[src/rtl/qrs_peak_search.sv]
// Sample-stream front end of the QRS detector: counts samples, tracks the init-phase maximum,
// then finds each supra-threshold excursion and reports its peak before a refractory hold-off.
module qrs_peak_search #(
    parameter int DATA_WIDTH  = 11,
    parameter int CTR_WIDTH   = 24,
    parameter int QRS_WIN     = 36,
    parameter int REFRACT_LEN = 72
) (
    input  logic                         i_clk,
    input  logic                         i_rst,
    input  logic                         i_ce,
    input  logic signed [DATA_WIDTH-1:0] i_sample,
    input  logic                         i_sample_valid,
    input  logic                         i_search_en,
    input  logic        [DATA_WIDTH-1:0] i_qrs_threshold,
    output logic        [CTR_WIDTH-1:0]  o_ctr,
    output logic signed [DATA_WIDTH-1:0] o_abs_diff_short_max,
    output logic                         o_abs_diff_short_valid,
    output logic                         o_extremum_found,
    output logic        [CTR_WIDTH-1:0]  o_peak_ctr,
    output logic        [1:0]            o_dbg_state
);

    localparam int WIN_W = $clog2(QRS_WIN + 1);
    localparam int REF_W = $clog2(REFRACT_LEN + 1);

    typedef enum logic [1:0] {
        S_IDLE    = 2'd0,
        S_ABOVE   = 2'd1,
        S_REFRACT = 2'd2
    } state_t;

    state_t                  state_q, state_d;
    logic                    started_q, started_d;
    logic [CTR_WIDTH-1:0]    ctr_q, ctr_d;
    logic [DATA_WIDTH-1:0]   max_q, max_d;
    logic                    valid_q, valid_d;
    logic                    found_q, found_d;
    logic [CTR_WIDTH-1:0]    peak_ctr_q, peak_ctr_d;
    logic [DATA_WIDTH-1:0]   peak_q, peak_d;
    logic [CTR_WIDTH-1:0]    peak_idx_q, peak_idx_d;
    logic [WIN_W-1:0]        win_q, win_d;
    logic [REF_W-1:0]        ref_q, ref_d;

    logic                    accept;
    logic [DATA_WIDTH-1:0]   samp;

    assign accept = i_ce & i_sample_valid;
    // Negative differences carry no peak information; treat them as zero.
    assign samp   = i_sample[DATA_WIDTH-1] ? '0 : $unsigned(i_sample);

    always_comb begin
        state_d    = state_q;
        started_d  = started_q | i_search_en;
        ctr_d      = ctr_q;
        max_d      = max_q;
        valid_d    = valid_q;
        found_d    = 1'b0;
        peak_ctr_d = peak_ctr_q;
        peak_d     = peak_q;
        peak_idx_d = peak_idx_q;
        win_d      = win_q;
        ref_d      = ref_q;

        if (accept) begin
            ctr_d   = ctr_q + CTR_WIDTH'(1);
            valid_d = 1'b1;
            if (!started_d && (samp > max_q)) begin
                max_d = samp;
            end
        end

        case (state_q)
            S_IDLE: begin
                if (accept && started_d && i_search_en && (samp > i_qrs_threshold)) begin
                    state_d    = S_ABOVE;
                    peak_d     = samp;
                    peak_idx_d = ctr_q;
                    win_d      = WIN_W'(1);
                end
            end
            S_ABOVE: begin
                if (!i_search_en) begin
                    state_d = S_IDLE;
                end else if (accept) begin
                    if (samp > peak_q) begin
                        peak_d     = samp;
                        peak_idx_d = ctr_q;
                    end
                    win_d = win_q + WIN_W'(1);
                    // Falling below threshold and window exhaustion may coincide; one detection either way.
                    if ((samp <= i_qrs_threshold) || (win_d >= WIN_W'(QRS_WIN))) begin
                        state_d    = S_REFRACT;
                        ref_d      = '0;
                        found_d    = 1'b1;
                        max_d      = peak_d;
                        peak_ctr_d = peak_idx_d;
                    end
                end
            end
            S_REFRACT: begin
                if (accept) begin
                    if ((ref_q + REF_W'(1)) >= REF_W'(REFRACT_LEN)) begin
                        state_d = S_IDLE;
                        ref_d   = '0;
                    end else begin
                        ref_d = ref_q + REF_W'(1);
                    end
                end
            end
            default: state_d = S_IDLE;
        endcase
    end

    always_ff @(posedge i_clk or posedge i_rst) begin
        if (i_rst) begin
            state_q    <= S_IDLE;
            started_q  <= 1'b0;
            ctr_q      <= '0;
            max_q      <= '0;
            valid_q    <= 1'b0;
            found_q    <= 1'b0;
            peak_ctr_q <= '0;
            peak_q     <= '0;
            peak_idx_q <= '0;
            win_q      <= '0;
            ref_q      <= '0;
        end else begin
            state_q    <= state_d;
            started_q  <= started_d;
            ctr_q      <= ctr_d;
            max_q      <= max_d;
            valid_q    <= valid_d;
            found_q    <= found_d;
            peak_ctr_q <= peak_ctr_d;
            peak_q     <= peak_d;
            peak_idx_q <= peak_idx_d;
            win_q      <= win_d;
            ref_q      <= ref_d;
        end
    end

    assign o_ctr                  = ctr_q;
    assign o_abs_diff_short_max   = $signed(max_q);
    assign o_abs_diff_short_valid = valid_q;
    assign o_extremum_found       = found_q;
    assign o_peak_ctr             = peak_ctr_q;
    assign o_dbg_state            = state_q;

endmodule

[config.mk]
export PLATFORM = ihp-sg13g2
export DESIGN_NAME = qrs_peak_search
export DESIGN_NICKNAME = d
export VERILOG_FILES = /design/src/rtl/qrs_peak_search.sv
export SDC_FILE = /design/constraint.sdc
export NUM_CORES = 1
export LEC_CHECK = 0
export ABC_AREA = 1
export BUFFER_PORTS_ARGS = -buffer_cell sg13g2_buf_2
export CORE_MARGIN = 25
export CORE_UTILIZATION = 35
export CTS_BUF_LIST = sg13g2_buf_4
export DETAILED_ROUTE_END_ITERATION = 12
export GPL_TIMING_DRIVEN = 0
export SLEW_MARGIN = 20
export SYNTH_ARGS = -nofsm -noshare
export SYNTH_HDL_FRONTEND = slang
export SYNTH_SLANG_ARGS = --single-unit
[constraint.sdc]
create_clock -name i_clk -period 6.4 [get_ports i_clk]
set_input_delay 0.64 -clock i_clk [delete_from_list [all_inputs] [get_ports i_clk]]
set_output_delay 0.64 -clock i_clk [all_outputs]
set_load 0.005 [all_outputs]
# ---- After elaboration in Yosys (flattened, before gate mapping)
# Index checks and enable logic that the tools add are counted.
dict set report totals {
  ff_bits 112
  latch_bits 0
  mem_bits_rw 0
  rom_bits 0
  output_inout_bits 63
  word_cells 83
  mem_count 0
}
dict set report classes {
  add_sub_neg 3
  mul 0
  n_div 0
  magnitude_cmp 6
  eq_ne 10
  shift 0
  mux 38
  n_bitwise 2
  reduce_logical 13
}
# operator n
set op_table {}
lappend op_table {{11-bit two-way mux} 10}
lappend op_table {{24-bit two-way mux} 4}
lappend op_table {{24-bit one-hot mux with 2 select lines} 1}
lappend op_table {{7-bit two-way mux} 5}
lappend op_table {{10-bit by 11-bit greater-than comparator with 1-bit output} 3}
lappend op_table {{24-bit by 1-bit adder with 24-bit output, second input constant} 1}
lappend op_table {{11-bit one-hot mux with 2 select lines} 1}
lappend op_table {{6-bit two-way mux} 3}
lappend op_table {{7-bit one-hot mux with 2 select lines} 1}
lappend op_table {{2-bit two-way mux} 6}
lappend op_table {{2-bit != test, second input constant} 6}
lappend op_table {{6-bit one-hot mux with 2 select lines} 1}
lappend op_table {{10-bit by 11-bit <= comparator with 1-bit output} 1}
lappend op_table {{10-bit two-way mux} 1}
lappend op_table {{5-bit AND reduction} 2}
lappend op_table {{4-bit AND reduction} 2}
lappend op_table {{7-bit by 1-bit adder with 7-bit output, second input constant} 1}
lappend op_table {{7-bit >= comparator, second input constant} 1}
lappend op_table {{6-bit by 1-bit adder with 6-bit output, second input constant} 1}
lappend op_table {{6-bit >= comparator, second input constant} 1}
lappend op_table {{3-bit != test, second input constant} 2}
lappend op_table {{2-bit one-hot mux with 3 select lines} 1}
lappend op_table {{1-bit logical AND} 4}
lappend op_table {{1-bit two-way mux} 4}
lappend op_table {{8 further kinds} 9}

# ---- Longest topological paths before layout
# Gate-level depths: netlist (run 1).
dict set report logic_depth {
  ltp_word 9
  mapped_depth 20
}

# ---- Worst setup path before layout (run 1)
# No wires, ideal clock.
dict set report synth_path {
  path_kind {in2reg}
  start {input i_sample[10]}
  end {register peak_ctr_q[10] (netlist: o_peak_ctr[10])}
  setup_time_ns 0.128
  arrival_ns 1.788
  required_ns 6.272
  slack_ns 4.484
  stages 14
  path_buffers 3
  cell_sequence {inv_8 -> nand2_2 -> inv_4 -> o21ai_1 -> a21oi_2 -> nand4_1 -> nor3_1 -> nand4_1 -> nand3_1 -> buf_4 -> nand3_1 -> buf_8 -> buf_8 -> o21ai_1}
}
dict set report synth_via {
  elab_chain_cells 4
  word_cells_on_any_way 6
  classes_between {order compare: 2; mux: 2; reduce/logical: 2}
}
# element line_no
set synth_rtl {}
lappend synth_rtl {{from (decl)} 12} ;# input logic signed [DATA_WIDTH-1:0] i_sample,
lappend synth_rtl {{10-bit two-way mux *} 50} ;# assign samp = i_sample[DATA_WIDTH-1] ? '0 : $unsigned(i_sample);
lappend synth_rtl {{10-bit by 11-bit <= comparator with 1-bit output} 92} ;# if ((samp <= i_qrs_threshold) || (win_d >= WIN_W'(QRS_WIN))) begin
lappend synth_rtl {{1-bit logical OR} 92}
lappend synth_rtl {{4-bit AND reduction (no source line)} --}
lappend synth_rtl {{to (signal assigned)} 135} ;# peak_ctr_q <= peak_ctr_d;
lappend synth_rtl {{to (decl)} 39} ;# logic [CTR_WIDTH-1:0] peak_ctr_q, peak_ctr_d;
# Mark *: on every way between the ends. The rest lies on a longest branch, timed or not.
# A chain may end at the register's enable or synchronous reset.

# ---- Worst setup path in the final report (run 1)
dict set report layout_path {
  start {input i_sample[10]}
  end {register peak_ctr_q[17] (netlist: o_peak_ctr[17])}
}
# The elaborated chain is that of the path after synthesis.

==> reports/metrics.csv, run 1 <==
stage;metric;value;unit
grt;first_global_vias;6030;
setup_path;worst-endpoint-required;6.58;ns
die;initial_utilization;35.66;%
drt;dr_drc_count;0;
sta;achievable-frequency;373.0;MHz
die;fp.dieArea;54810;µm²
cts;numCtsBuffers;17;
die;core-area;33270;µm²
die;fp_rows;48;
cts;clk_root_buffer_cell;buf_4;
finish;area_growth_syn_to_layout;12.07;%
cts;clock_latency_on_the_worst_skew_pair;0.32;ns
finish;final_core_occ;39.97;%
sta;worstMarginPinSlew;0.4122;ns
setup_path;critical_path.reg2reg.endpoint;o_peak_ctr[17]$_DFFE_PP0P_;
worst_hold_path;min_path_type;reg2reg;
sta;setup_viol;0;
drt;detail_route.wl_per_cell;26.91;µm
drt;totalWireLength;27340;µm
logic_synthesis;synth.area.top_cells;dfrbpq_1, nand2_1, o21ai_1, nand3_1, nor2_1;
sta;fin_crit;2.681;ns
cts;cts.reportedPaths.clkPinSlew;0.05;ns
drt;metal3RoutedLength;12780;µm
grt;grt_max_degree;17;
logic_synthesis;synth.net_count;885;
die;die-width;234.1;µm
sta;min_period_over_period;41.89;%
pwr;total_switching_power;0.2535;mW
die;num_io_pins;90;
sta;setup-tns-final;0;ns
drt;wl_metal2;13750;µm
place;last_weighted_congestion_value_of_the_routability_driven_placer;0.5130;
pwr;power_per_cell_area;104.1;nW/µm²
worst_hold_path;holdPathStages;1;
outcome;violations_in_the_final_reports;max-fanout violations;
cts;clock_tree.buffer_depth;2;
pwr;sequential_share_of_power;72.1;%
finish;final_nets;1045;
die;die-height;234.1;µm
pwr;worst_ir_drop_vdd;1.947;mV
logic_synthesis;postSynth.topFlopCell;dfrbpq_1;
sta;final_hold_viol_count;0;
grt;number_of_antenna_violations_at_the_first_check_in_global_routing;0;
pwr;clockPowerShare;17.9;%
cts;cts-htree-levels;4;
pwr;logic_pwr_share;10.0;%
setup_path;crit_end_element;flip-flop;
flow_run;drv_cap;0;
worst_hold_path;hold_start;o_abs_diff_short_valid$_DFFE_PP0P_;
cts;post-cts-setup-buffers;0;
sta;pins_over_their_fanout_limit;1;
pwr;power_report.internal_total;1.129;mW
logic_synthesis;avg_synthesized_cell_area;13.83;µm²
setup_path;timing_worst_setup_path_type;in2reg;
logic_synthesis;synth_seq_cells;112;
grt;gr-total-overflow;0;
die;num_tap_cells;0;
setup_path;highest_net_fanout_along_the_worst_path;8;
logic_synthesis;post-synth-top-count-cell;nand2_1;
drt;firstDrtPassIters;5;
logic_synthesis;post_synthesis_cell_type_with_the_largest_combined_area;dfrbpq_1;
finish;fillers;2158;
drt;detailroute.via_count;6062;
grt;groute.usage.overall;6.673;%
outcome;status;finished, violations left;
cts;tritoncts_clock_tree;built;
logic_synthesis;synthesis.instances;858;
cts;postCtsResizedCells;0;
cts;cts.hold.buffers_added;0;
grt;grt_pass1_wl;41560;µm
finish;diodes;0;
cts;cts.sink_count;112;
drt;drc_marker_count_from_the_first_detailed_route_iteration;287;
setup_path;worstReg2RegStart;win_q[1]$_DFFE_PP0P_;
drt;postRouteAntennaNets;0;
place;total_of_buffers_placed_on_input_and_output_ports;89;
setup_path;regToRegSetupSlack;4.41;ns
logic_synthesis;synth_top_area_share;46.25;%
logic_synthesis;yosysUniqueCellTypes;30;
logic_synthesis;synthTopCellsByCount;nand2_1, dfrbpq_1, nor2_1, inv_1, o21ai_1;
logic_synthesis;ys.warnings.count;1;
finish;drive_gt1_share;16.63;%
pwr;sw_frac_of_total;18.31;%
setup_path;reg2regPathDepth;13;
sta;slew_violations;0;
drt;top_layer;Metal4;
drt;metal4WireLength;806;µm
place;dpl.hpwl;22150;µm
pwr;total_power;1.384;mW
sta;slew_headroom;83.56;%
worst_hold_path;hold-path-endpoint;o_abs_diff_short_valid$_DFFE_PP0P_;
sta;rsz0062_at_grt;no;
drt;avgViaCountPerCell;5.967;
pwr;static-leakage-power;1296;nW
setup_path;start_kind;primary input;
sta;finClkSkew;0.007961;ns
setup_path;critical_path_arrival;2.86;ns
logic_synthesis;netlist_area;11860;µm²
logic_synthesis;seq_area_frac_synth;46.25;%
## logic make-up (layout without fill, tap and decap cells)
family,count (synthesis),after routing,synth area share (%)
AOI/OAI and AO/OA,121,121,9.419
and+or+nand+nor,489,489,33.06
xor gates and xnor gates,23,23,2.814
DFF,112,112,46.25
buffers and inverters,113,271,8.457
## layout by cell type (no fill, tap or decap), drive strengths merged
| master | instances |
|---|---|
| a21oi | 49 |
| inv | 80 |
| nand3b | 4 |
| nor2 | 83 |
| nor4 | 6 |
| o21ai | 67 |
| dfrbpq | 112 |
| nor3 | 16 |
| buf | 191 |
| nand3 | 64 |
| xor2 | 2 |
| nand2 | 282 |
| and2 | 1 |
| nor2b | 13 |
| a22oi | 5 |
| nand2b | 13 |
| xnor2 | 21 |
| nand4 | 7 |
## state kept, by name, indices dropped and copies added, names as in the netlist
register / cells
o_peak_ctr: 24
o_abs_diff_short_valid: 1
o_extremum_found: 1
peak_q: 11
o_abs_diff_short_max: 11
peak_idx_q: 24
ref_q: 7
o_dbg_state: 2
started_q: 1
win_q: 6
o_ctr: 24
## cell type report
class                   instances  area [µm²]  area share [%]
repair buffers                141        1185           8.911
clock buffers                  17       246.8           1.856
flip-flops and latches        112        5487           41.27
plain buffers                  33       528.0           3.971
multi-input cells             633        5374           40.42
inverters                      80       475.4           3.575
## power groups by stage
stage,logic (mW),clock network [mW],registers (mW)
2_1_floorplan,0.0858,0,1.01
3_3_place_gp,0.133,0,1.02
3_5_place_dp,0.139,0,1.01
4_1_cts,0.140,0.255,0.997
5_1_grt,0.159,0.275,1.00
6_report,0.139,0.248,0.997
## per-stage QoR
step	setup WS (ns)	hold WS, ns	cell area (µm²)	instances
2_1_floorplan	3.630	0.2645	11860	858
3_3_place_gp	2.724	0.2722	12670	947
3_5_place_dp	3.378	0.2752	13050	999
4_1_cts	3.710	0.2903	13300	1016
5_1_grt	3.458	0.3047	13300	1016
6_report	3.719	0.2838	13300	1016
## worst max path at each step
| stage | start | end | slack [ns] | depth (start not counted) |
|---|---|---|---|---|
| 6_report | i_sample[10] | o_peak_ctr[17]$_DFFE_PP0P_ | 3.72 | 17 |
| 5_1_grt | i_sample[10] | peak_q[9]$_DFFE_PP0P_ | 3.46 | 18 |
| 4_1_cts | i_sample[10] | peak_idx_q[4]$_DFFE_PP0P_ | 3.71 | 18 |
| 3_5_place_dp | i_sample[10] | peak_idx_q[4]$_DFFE_PP0P_ | 3.38 | 18 |
| 3_3_place_gp | i_rst | o_ctr[0]$_DFFE_PP0P_ | 2.72 | 2 |
| 2_1_floorplan | i_rst | o_abs_diff_short_max[0]$_DFF_PP0_ | 3.63 | 1 |
## metal layers
| layer | global-route usage (%) | vias up |
|---|---|---|
| Metal2 | 15.94 | 2766 |
| Metal5 | 0 | - |
| Metal3 | 11.13 | 134 |
| Metal4 | 0.1115 | 0 |
| Metal1 | - | 3162 |
## critical path: stages
cell	delay (ns)
buf_2	0.11
inv_8	0.04
buf_1	0.20
nand2_2	0.15
inv_2	0.09
a21oi_1	0.12
nand4_1	0.14
nor3_1	0.11
nand4_1	0.21
nand3_1	0.09
buf_4	0.11
buf_1	0.17
nand3_1	0.15
buf_8	0.14
buf_8	0.08
buf_1	0.17
o21ai_1	0.14
Power figures use the tool's default switching activity.
==> run 2: changes to the inputs <==
--- a/config.mk
+++ b/config.mk
@@ -5,7 +5,7 @@
 export SDC_FILE = /design/constraint.sdc
 export NUM_CORES = 1
 export LEC_CHECK = 0
-export ABC_AREA = 1
+export ABC_AREA = 0
 export BUFFER_PORTS_ARGS = -buffer_cell sg13g2_buf_2
 export CORE_MARGIN = 25
 export CORE_UTILIZATION = 35
==> constraint.sdc (replaced) <==
create_clock -name i_clk -period 2.5 [get_ports i_clk]
set_input_delay 0.25 -clock i_clk [delete_from_list [all_inputs] [get_ports i_clk]]
set_output_delay 0.25 -clock i_clk [all_outputs]
set_load 0.005 [all_outputs]
==> run 2 against run 1 <==
Net effect:
- the flow still finishes with violations (max-fanout violations)
- sequential cell count unchanged
- critical path depth down 2
- worst hold slack worse by 0.14 ns
- total power rose to 3.1 times the previous value
- synthesized cell count down 32%
- clock skew up 0.0042 ns
- register-to-register slack worse by 4.0 ns
- global-route usage down 0.91 points
- highest routed layer unchanged
==> reports/metrics.csv, run 2 <==
stage;metric;value;unit
sta;pins_over_their_fanout_limit;1;
worst_hold_path;min_path_type;in2reg;
cts;post-cts-setup-buffers;0;
outcome;status;finished, violations left;
drt;dr_drc_count;0;
setup_path;reg2regPathDepth;11;
sta;fin_crit;2.284;ns
die;num_io_pins;90;
logic_synthesis;yosysUniqueCellTypes;38;
cts;cts.hold.buffers_added;0;
setup_path;crit_end_element;flip-flop;
pwr;total_switching_power;0.8895;mW
sta;min_period_over_period;91.37;%
drt;detail_route.wl_per_cell;30.81;µm
grt;first_global_vias;4613;
finish;final_nets;744;
pwr;power_report.internal_total;3.353;mW
finish;most_frequent_standard_cell_in_the_layout_excluding_fill_and_tap_cells;dfrbpq_1;
setup_path;worstReg2RegStart;peak_q[2]$_DFFE_PP0P_;
sta;worst_slack;0.2157;ns
sta;worstMarginPinSlew;0.3182;ns
logic_synthesis;synth_seq_cells;112;
place;total_of_buffers_placed_on_input_and_output_ports;84;
worst_hold_path;hold-path-endpoint;o_dbg_state[0]$_DFFE_PP0P_;
pwr;power_per_cell_area;351.4;nW/µm²
setup_path;critical_path_arrival;2.47;ns
setup_path;worst-endpoint-required;2.69;ns
logic_synthesis;synth.area.mux_share;13.75;%
pwr;logic_pwr_share;18.3;%
drt;drc_marker_count_from_the_first_detailed_route_iteration;200;
grt;groute.usage.overall;5.761;%
logic_synthesis;synth_comb_area_leader;simple AND/OR/NAND/NOR gates;
grt;grt_max_degree;17;
cts;clock_tree.buffer_depth;2;
die;initial_utilization;35.52;%
die;core-area;30460;µm²
drt;detailroute.via_count;4448;
sta;final_hold_viol_count;0;
setup_path;regToRegSetupSlack;0.44;ns
cts;cts-htree-levels;4;
drt;postRouteAntennaNets;0;
grt;grt_pass1_wl;33430;µm
grt;number_of_antenna_violations_at_the_first_check_in_global_routing;0;
cts;numCtsBuffers;17;
sta;slew_violations;0;
logic_synthesis;post-synth-top-count-cell;dfrbpq_1;
logic_synthesis;synthesis.instances;580;
finish;drive_gt1_share;19.30;%
sta;achievable-frequency;437.8;MHz
grt;gr-total-overflow;0;
place;dpl_cell_area;11830;µm²
finish;fillers;1877;
finish;diodes;0;
place;dp_worst_setup_slack;-0.1120;ns
die;die-width;225.8;µm
flow_run;drv_cap;0;
setup_path;cpMaxStageDelayCell;nand4_1;
drt;totalWireLength;22030;µm
logic_synthesis;avg_synthesized_cell_area;18.66;µm²
setup_path;crit_path_cell_trace;buf_8, buf_1, inv_2, buf_4, buf_1, nor2_1, nor4_2, nand4_1, nand2_1, a21oi_2, o21ai_1, buf_8, buf_8, buf_1, mux2_1;
cts;postCtsResizedCells;0;
logic_synthesis;synth_top_area_share;50.71;%
setup_path;highest_net_fanout_along_the_worst_path;8;
logic_synthesis;synth-simple-area-share;17.37;%
finish;layout_common_cells;dfrbpq_1, buf_2, mux2_1;
logic_synthesis;postSynth.topFlopCell;dfrbpq_1;
pwr;clockPowerShare;14.8;%
drt;firstDrtPassIters;4;
worst_hold_path;holdPathStages;3;
logic_synthesis;post_synthesis_cell_type_with_the_largest_combined_area;dfrbpq_1;
cts;clk_root_buffer_cell;buf_4;
setup_path;start_kind;primary input;
logic_synthesis;synth.net_count;607;
logic_synthesis;post_synthesis_xor_xnor_area_fraction;3.219;%
pwr;sequential_share_of_power;66.9;%
sta;rsz0062_at_grt;no;
setup_path;timing_worst_setup_path_type;in2reg;
worst_hold_path;hold_start;i_search_en;
outcome;violations_in_the_final_reports;max-fanout violations;
pwr;static-leakage-power;1213;nW
place;last_weighted_congestion_value_of_the_routability_driven_placer;0.5339;
pwr;total_power;4.243;mW
sta;setup-tns-final;0;ns
logic_synthesis;synth_compound_gate_area_share;9.303;%
die;die-height;225.8;µm
pwr;sw_frac_of_total;20.96;%
logic_synthesis;netlist_area;10820;µm²
logic_synthesis;synthTopCellsByCount;dfrbpq_1, mux2_1, o21ai_1, nand2b_1, nand2_1;
finish;final_area;12080;µm²
place;dpl.hpwl;17420;µm
cts;cts.reportedPaths.clkPinSlew;0.05;ns
logic_synthesis;synth.area.top_cells;dfrbpq_1, mux2_1, o21ai_1, nand2b_1, nand2_1;
sta;slew_headroom;87.31;%
die;fp.dieArea;51000;µm²
cts;clock_latency_on_the_worst_skew_pair;0.30;ns
setup_path;cpPeakStageDelay;0.32;ns
die;fp_rows;46;
pwr;worst_ir_drop_vdd;4.279;mV
setup_path;critical_path.reg2reg.endpoint;o_peak_ctr[13]$_DFFE_PP0P_;
cts;tritoncts_clock_tree;built;
sta;setup_viol;0;
cts;cts.sink_count;112;
drt;avgViaCountPerCell;6.221;
logic_synthesis;ys.warnings.count;1;
sta;hold-worst-slack;0.1445;ns
finish;area_growth_syn_to_layout;11.60;%
logic_synthesis;seq_area_frac_synth;50.71;%
die;num_tap_cells;0;
sta;finClkSkew;0.01219;ns
[run 2: kinds of logic after synthesis]
kind of cell,after synthesis
simple gates,204
mux,82
compound gates,97
flops,112
xor+xnor,24
buf+inv,61
[run 2: per-layer routing]
layer	vias to the layer above	track usage [%]	wire (µm)
Metal1	2375	-	-
Metal2	2015	13.81	11320
Metal3	58	9.649	10340
Metal4	0	0	370
Metal5	-	0	0
[run 2: cell type report]
type	instances	area (µm²)	share of cell area, %
buffer	32	446.3	3.696
clock buffer	17	246.8	2.043
inverter	29	165.1	1.367
multi-input combinational	407	4723	39.11
sequential	112	5487	45.43
timing repair buffer	118	1009	8.353
[run 2: worst max-delay path, delay by kind of cell]
family / cells / cell delay (ns)
buffers and inverters: 8 / 1.07
AO/OA/AOI/OAI: 2 / 0.19
multiplexers: 1 / 0.23
AND/OR/NAND/NOR: 4 / 0.73
[run 2: power by group through the flow]
| stage | sequential (mW) | clock [mW] | combinational, mW |
|---|---|---|---|
| 2_1_floorplan | 2.84 | 0 | 0.544 |
| 3_3_place_gp | 2.89 | 0 | 0.764 |
| 3_5_place_dp | 2.88 | 0 | 0.792 |
| 4_1_cts | 2.84 | 0.654 | 0.796 |
| 5_1_grt | 2.86 | 0.714 | 0.862 |
| 6_report | 2.84 | 0.628 | 0.778 |
[run 2: worst max-delay path by stage]
| stage | start | endpoint | slack, ns | cells past startpoint |
|---|---|---|---|---|
| 2_1_floorplan | i_rst | o_abs_diff_short_max[0]$_DFF_PP0_ | 0.12 | 1 |
| 3_3_place_gp | i_rst | peak_q[3]$_DFFE_PP0P_ | -0.73 | 2 |
| 3_5_place_dp | i_sample[10] | peak_q[1]$_DFFE_PP0P_ | -0.11 | 15 |
| 4_1_cts | i_sample[10] | peak_idx_q[19]$_DFFE_PP0P_ | 0.22 | 15 |
| 5_1_grt | i_sample[10] | peak_idx_q[19]$_DFFE_PP0P_ | 0.04 | 15 |
| 6_report | i_sample[10] | peak_idx_q[19]$_DFFE_PP0P_ | 0.22 | 15 |
[run 2: per-stage QoR]
| stage | util, % | std cells |
|---|---|---|
| CTS | 39.64 | 715 |
| floorplan | - | 580 |
| global route | 39.64 | 715 |
| global placement | 38.02 | 664 |
| finish | 39.64 | 715 |
| detailed placement | 38.83 | 698 |
==> run 3: changes to the inputs <==
--- a/config.mk
+++ b/config.mk
@@ -12,6 +12,7 @@
 export CTS_BUF_LIST = sg13g2_buf_4
 export DETAILED_ROUTE_END_ITERATION = 12
 export GPL_TIMING_DRIVEN = 0
+export PLACE_DENSITY_LB_ADDON = 0.25
 export SLEW_MARGIN = 20
 export SYNTH_ARGS = -nofsm -noshare
 export SYNTH_HDL_FRONTEND = slang
==> run 3 against run 2 <==
Net effect:
- sequential cell count unchanged
- count of clock-buffer cells in the layout unchanged
- first-iteration DRC count up 13%
- clock skew down 0.0032 ns
- total power up 0.32%
- critical path type unchanged
- register-to-register slack worse by 0.03 ns
- sequential power about the same
- largest power group unchanged
- design area unchanged
- the flow still finishes with violations (max-fanout violations)
- via count up 3.7%
- setup slack better by 0.16 ns
- critical endpoint unchanged
==> reports/metrics.csv, run 3 (synthesized netlist as in run 2, its figures left out) <==
stage;metric;value;unit
die;initial_utilization;35.52;%
die;die-height;225.8;µm
die;fp_rows;46;
finish;most_frequent_standard_cell_in_the_layout_excluding_fill_and_tap_cells;dfrbpq_1;
finish;ff_latch_area;5487;µm²
sta;hold-worst-slack;0.1509;ns
drt;top_layer;Metal5;
drt;wl_metal2;11300;µm
pwr;clockPowerShare;14.6;%
worst_hold_path;min_path_type;in2reg;
finish;layout_common_cells;dfrbpq_1, buf_2, mux2_1;
drt;detail_route.wl_per_cell;31.71;µm
pwr;power_per_cell_area;352.5;nW/µm²
sta;rsz0062_at_grt;no;
finish;area_growth_syn_to_layout;11.60;%
outcome;status;finished, violations left;
place;total_of_buffers_placed_on_input_and_output_ports;84;
drt;avgViaCountPerCell;6.449;
cts;tritoncts_clock_tree;built;
drt;totalWireLength;22670;µm
sta;pins_over_their_fanout_limit;1;
place;dpl.hpwl;18020;µm
setup_path;family_of_cells_with_the_greatest_summed_delay_on_the_critical_path;buffers and inverters;
cts;clock_latency_on_the_worst_skew_pair;0.31;ns
finish;drive_gt1_share;19.30;%
grt;grt_pass1_wl;34700;µm
sta;min_period_over_period;85.01;%
drt;metal3RoutedLength;10720;µm
cts;clock_tree.buffer_depth;2;
setup_path;cpPeakStageDelay;0.25;ns
setup_path;timing_worst_setup_path_type;in2reg;
pwr;sequential_share_of_power;66.7;%
die;die-width;225.8;µm
cts;numCtsBuffers;17;
sta;fin_crit;2.125;ns
setup_path;highest_net_fanout_along_the_worst_path;8;
finish;stdcell_count;715;
sta;final_hold_viol_count;0;
pwr;power_report.internal_total;3.353;mW
place;dp_cells;698;
sta;worst_slack;0.3748;ns
outcome;violations_in_the_final_reports;max-fanout violations;
finish;final_area;12080;µm²
cts;cts.reportedPaths.clkPinSlew;0.06;ns
drt;drc_marker_count_from_the_first_detailed_route_iteration;226;
die;num_tap_cells;0;
setup_path;crit_buf_inv;8;
sta;achievable-frequency;470.5;MHz
pwr;static-leakage-power;1210;nW
finish;multi_input_area;4723;µm²
setup_path;worst-endpoint-required;2.69;ns
drt;metal4WireLength;651;µm
sta;slew_headroom;87.19;%
place;dp_worst_setup_slack;0.006888;ns
cts;cts.hold.buffers_added;0;
die;num_io_pins;90;
drt;firstDrtPassIters;4;
setup_path;critical_path_arrival;2.32;ns
pwr;total_switching_power;0.9021;mW
grt;grt_max_degree;17;
drt;detailroute.via_count;4611;
die;core-area;30460;µm²
flow_run;drv_cap;0;
cts;postCtsResizedCells;0;
sta;setup_viol;0;
sta;finClkSkew;0.008953;ns
die;fp.dieArea;51000;µm²
finish;diodes;0;
grt;groute.usage.overall;5.972;%
place;last_weighted_congestion_value_of_the_routability_driven_placer;0.5420;
finish;fillers;1894;
setup_path;crit_path_cell_trace;buf_8, buf_1, inv_2, buf_4, buf_1, nor2_1, nor4_2, nand4_1, nand2_1, a21oi_2, o21ai_1, buf_8, buf_8, buf_1, mux2_1;
drt;postRouteAntennaNets;0;
place;dpl_cell_area;11830;µm²
grt;number_of_antenna_violations_at_the_first_check_in_global_routing;0;
cts;clk_root_buffer_cell;buf_4;
pwr;worst_ir_drop_vdd;3.589;mV
cts;cts-htree-levels;4;
finish;final_nets;744;
setup_path;cpMaxStageDelayCell;buf_1;
setup_path;start_kind;primary input;
pwr;sw_frac_of_total;21.19;%
sta;worstMarginPinSlew;0.3212;ns
cts;cts.sink_count;112;
grt;gr-total-overflow;0;
cts;post-cts-setup-buffers;0;
grt;first_global_vias;4930;
sta;slew_violations;0;
finish;final_core_occ;39.64;%
drt;dr_drc_count;0;
setup_path;crit_end_element;flip-flop;
pwr;logic_pwr_share;18.7;%
## run 3: cell counts in the layout (fill, tap and decap cells not counted)
Identical to the previous run, type by type.
## run 3: power by group through the flow
stage                     Combinational, mW  Sequential (mW)  Clock [mW]
final                                 0.796             2.84       0.621
after global routing                  0.878             2.86       0.698
after CTS                             0.805             2.84       0.642
after detailed placement              0.800             2.88           0
after global placement                0.765             2.89           0
after floorplan                       0.544             2.84           0
## run 3: layout make-up
cell class / count / share of cell area (%)
Sequential cell: 112 / 45.43
Buffer: 32 / 3.696
Inverter: 29 / 1.367
Timing Repair Buffer: 118 / 8.353
Multi-Input combinational cell: 407 / 39.11
Clock buffer: 17 / 2.043
## run 3: path summary, 6_finish.rpt
| kind | startpoint | endpoint | slack, ns | depth (start not counted) |
|---|---|---|---|---|
| min | i_search_en | o_dbg_state[0]$_DFFE_PP0P_ | 0.15 | 3 |
| max reg2reg | peak_q[5]$_DFFE_PP0P_ | o_peak_ctr[18]$_DFFE_PP0P_ | 0.41 | 11 |
| min reg2reg | o_abs_diff_short_valid$_DFFE_PP0P_ | o_abs_diff_short_valid$_DFFE_PP0P_ | 0.29 | 1 |
| max | i_sample[10] | peak_idx_q[19]$_DFFE_PP0P_ | 0.37 | 15 |
| min in group asynchronous | i_rst | o_peak_ctr[23]$_DFFE_PP0P_ | 0.38 | 3 |
| max in group asynchronous | i_rst | o_dbg_state[1]$_DFFE_PP0P_ | 1.57 | 5 |
## run 3: worst register-to-register path, delay by kind of cell, from the launching register on
kind,cells,stage delay [ns]
simple gates,3,0.38
buf+inv,3,0.53
mux,2,0.35
flops,1,0.24
compound gates,3,0.47
## run 3: per-layer routing
layer | up-vias | global-route usage, %
Metal5 | - | 0
Metal4 | 2 | 0.1712
Metal3 | 97 | 10.21
Metal2 | 2136 | 13.88
Metal1 | 2376 | -
## run 3: metrics by stage
step,setup TNS (ns),power (mW)
5_1_grt,0,4.439
6_report,0,4.257
3_5_place_dp,0,3.679
4_1_cts,0,4.288
2_1_floorplan,0,3.388
3_3_place_gp,-72.08,3.652
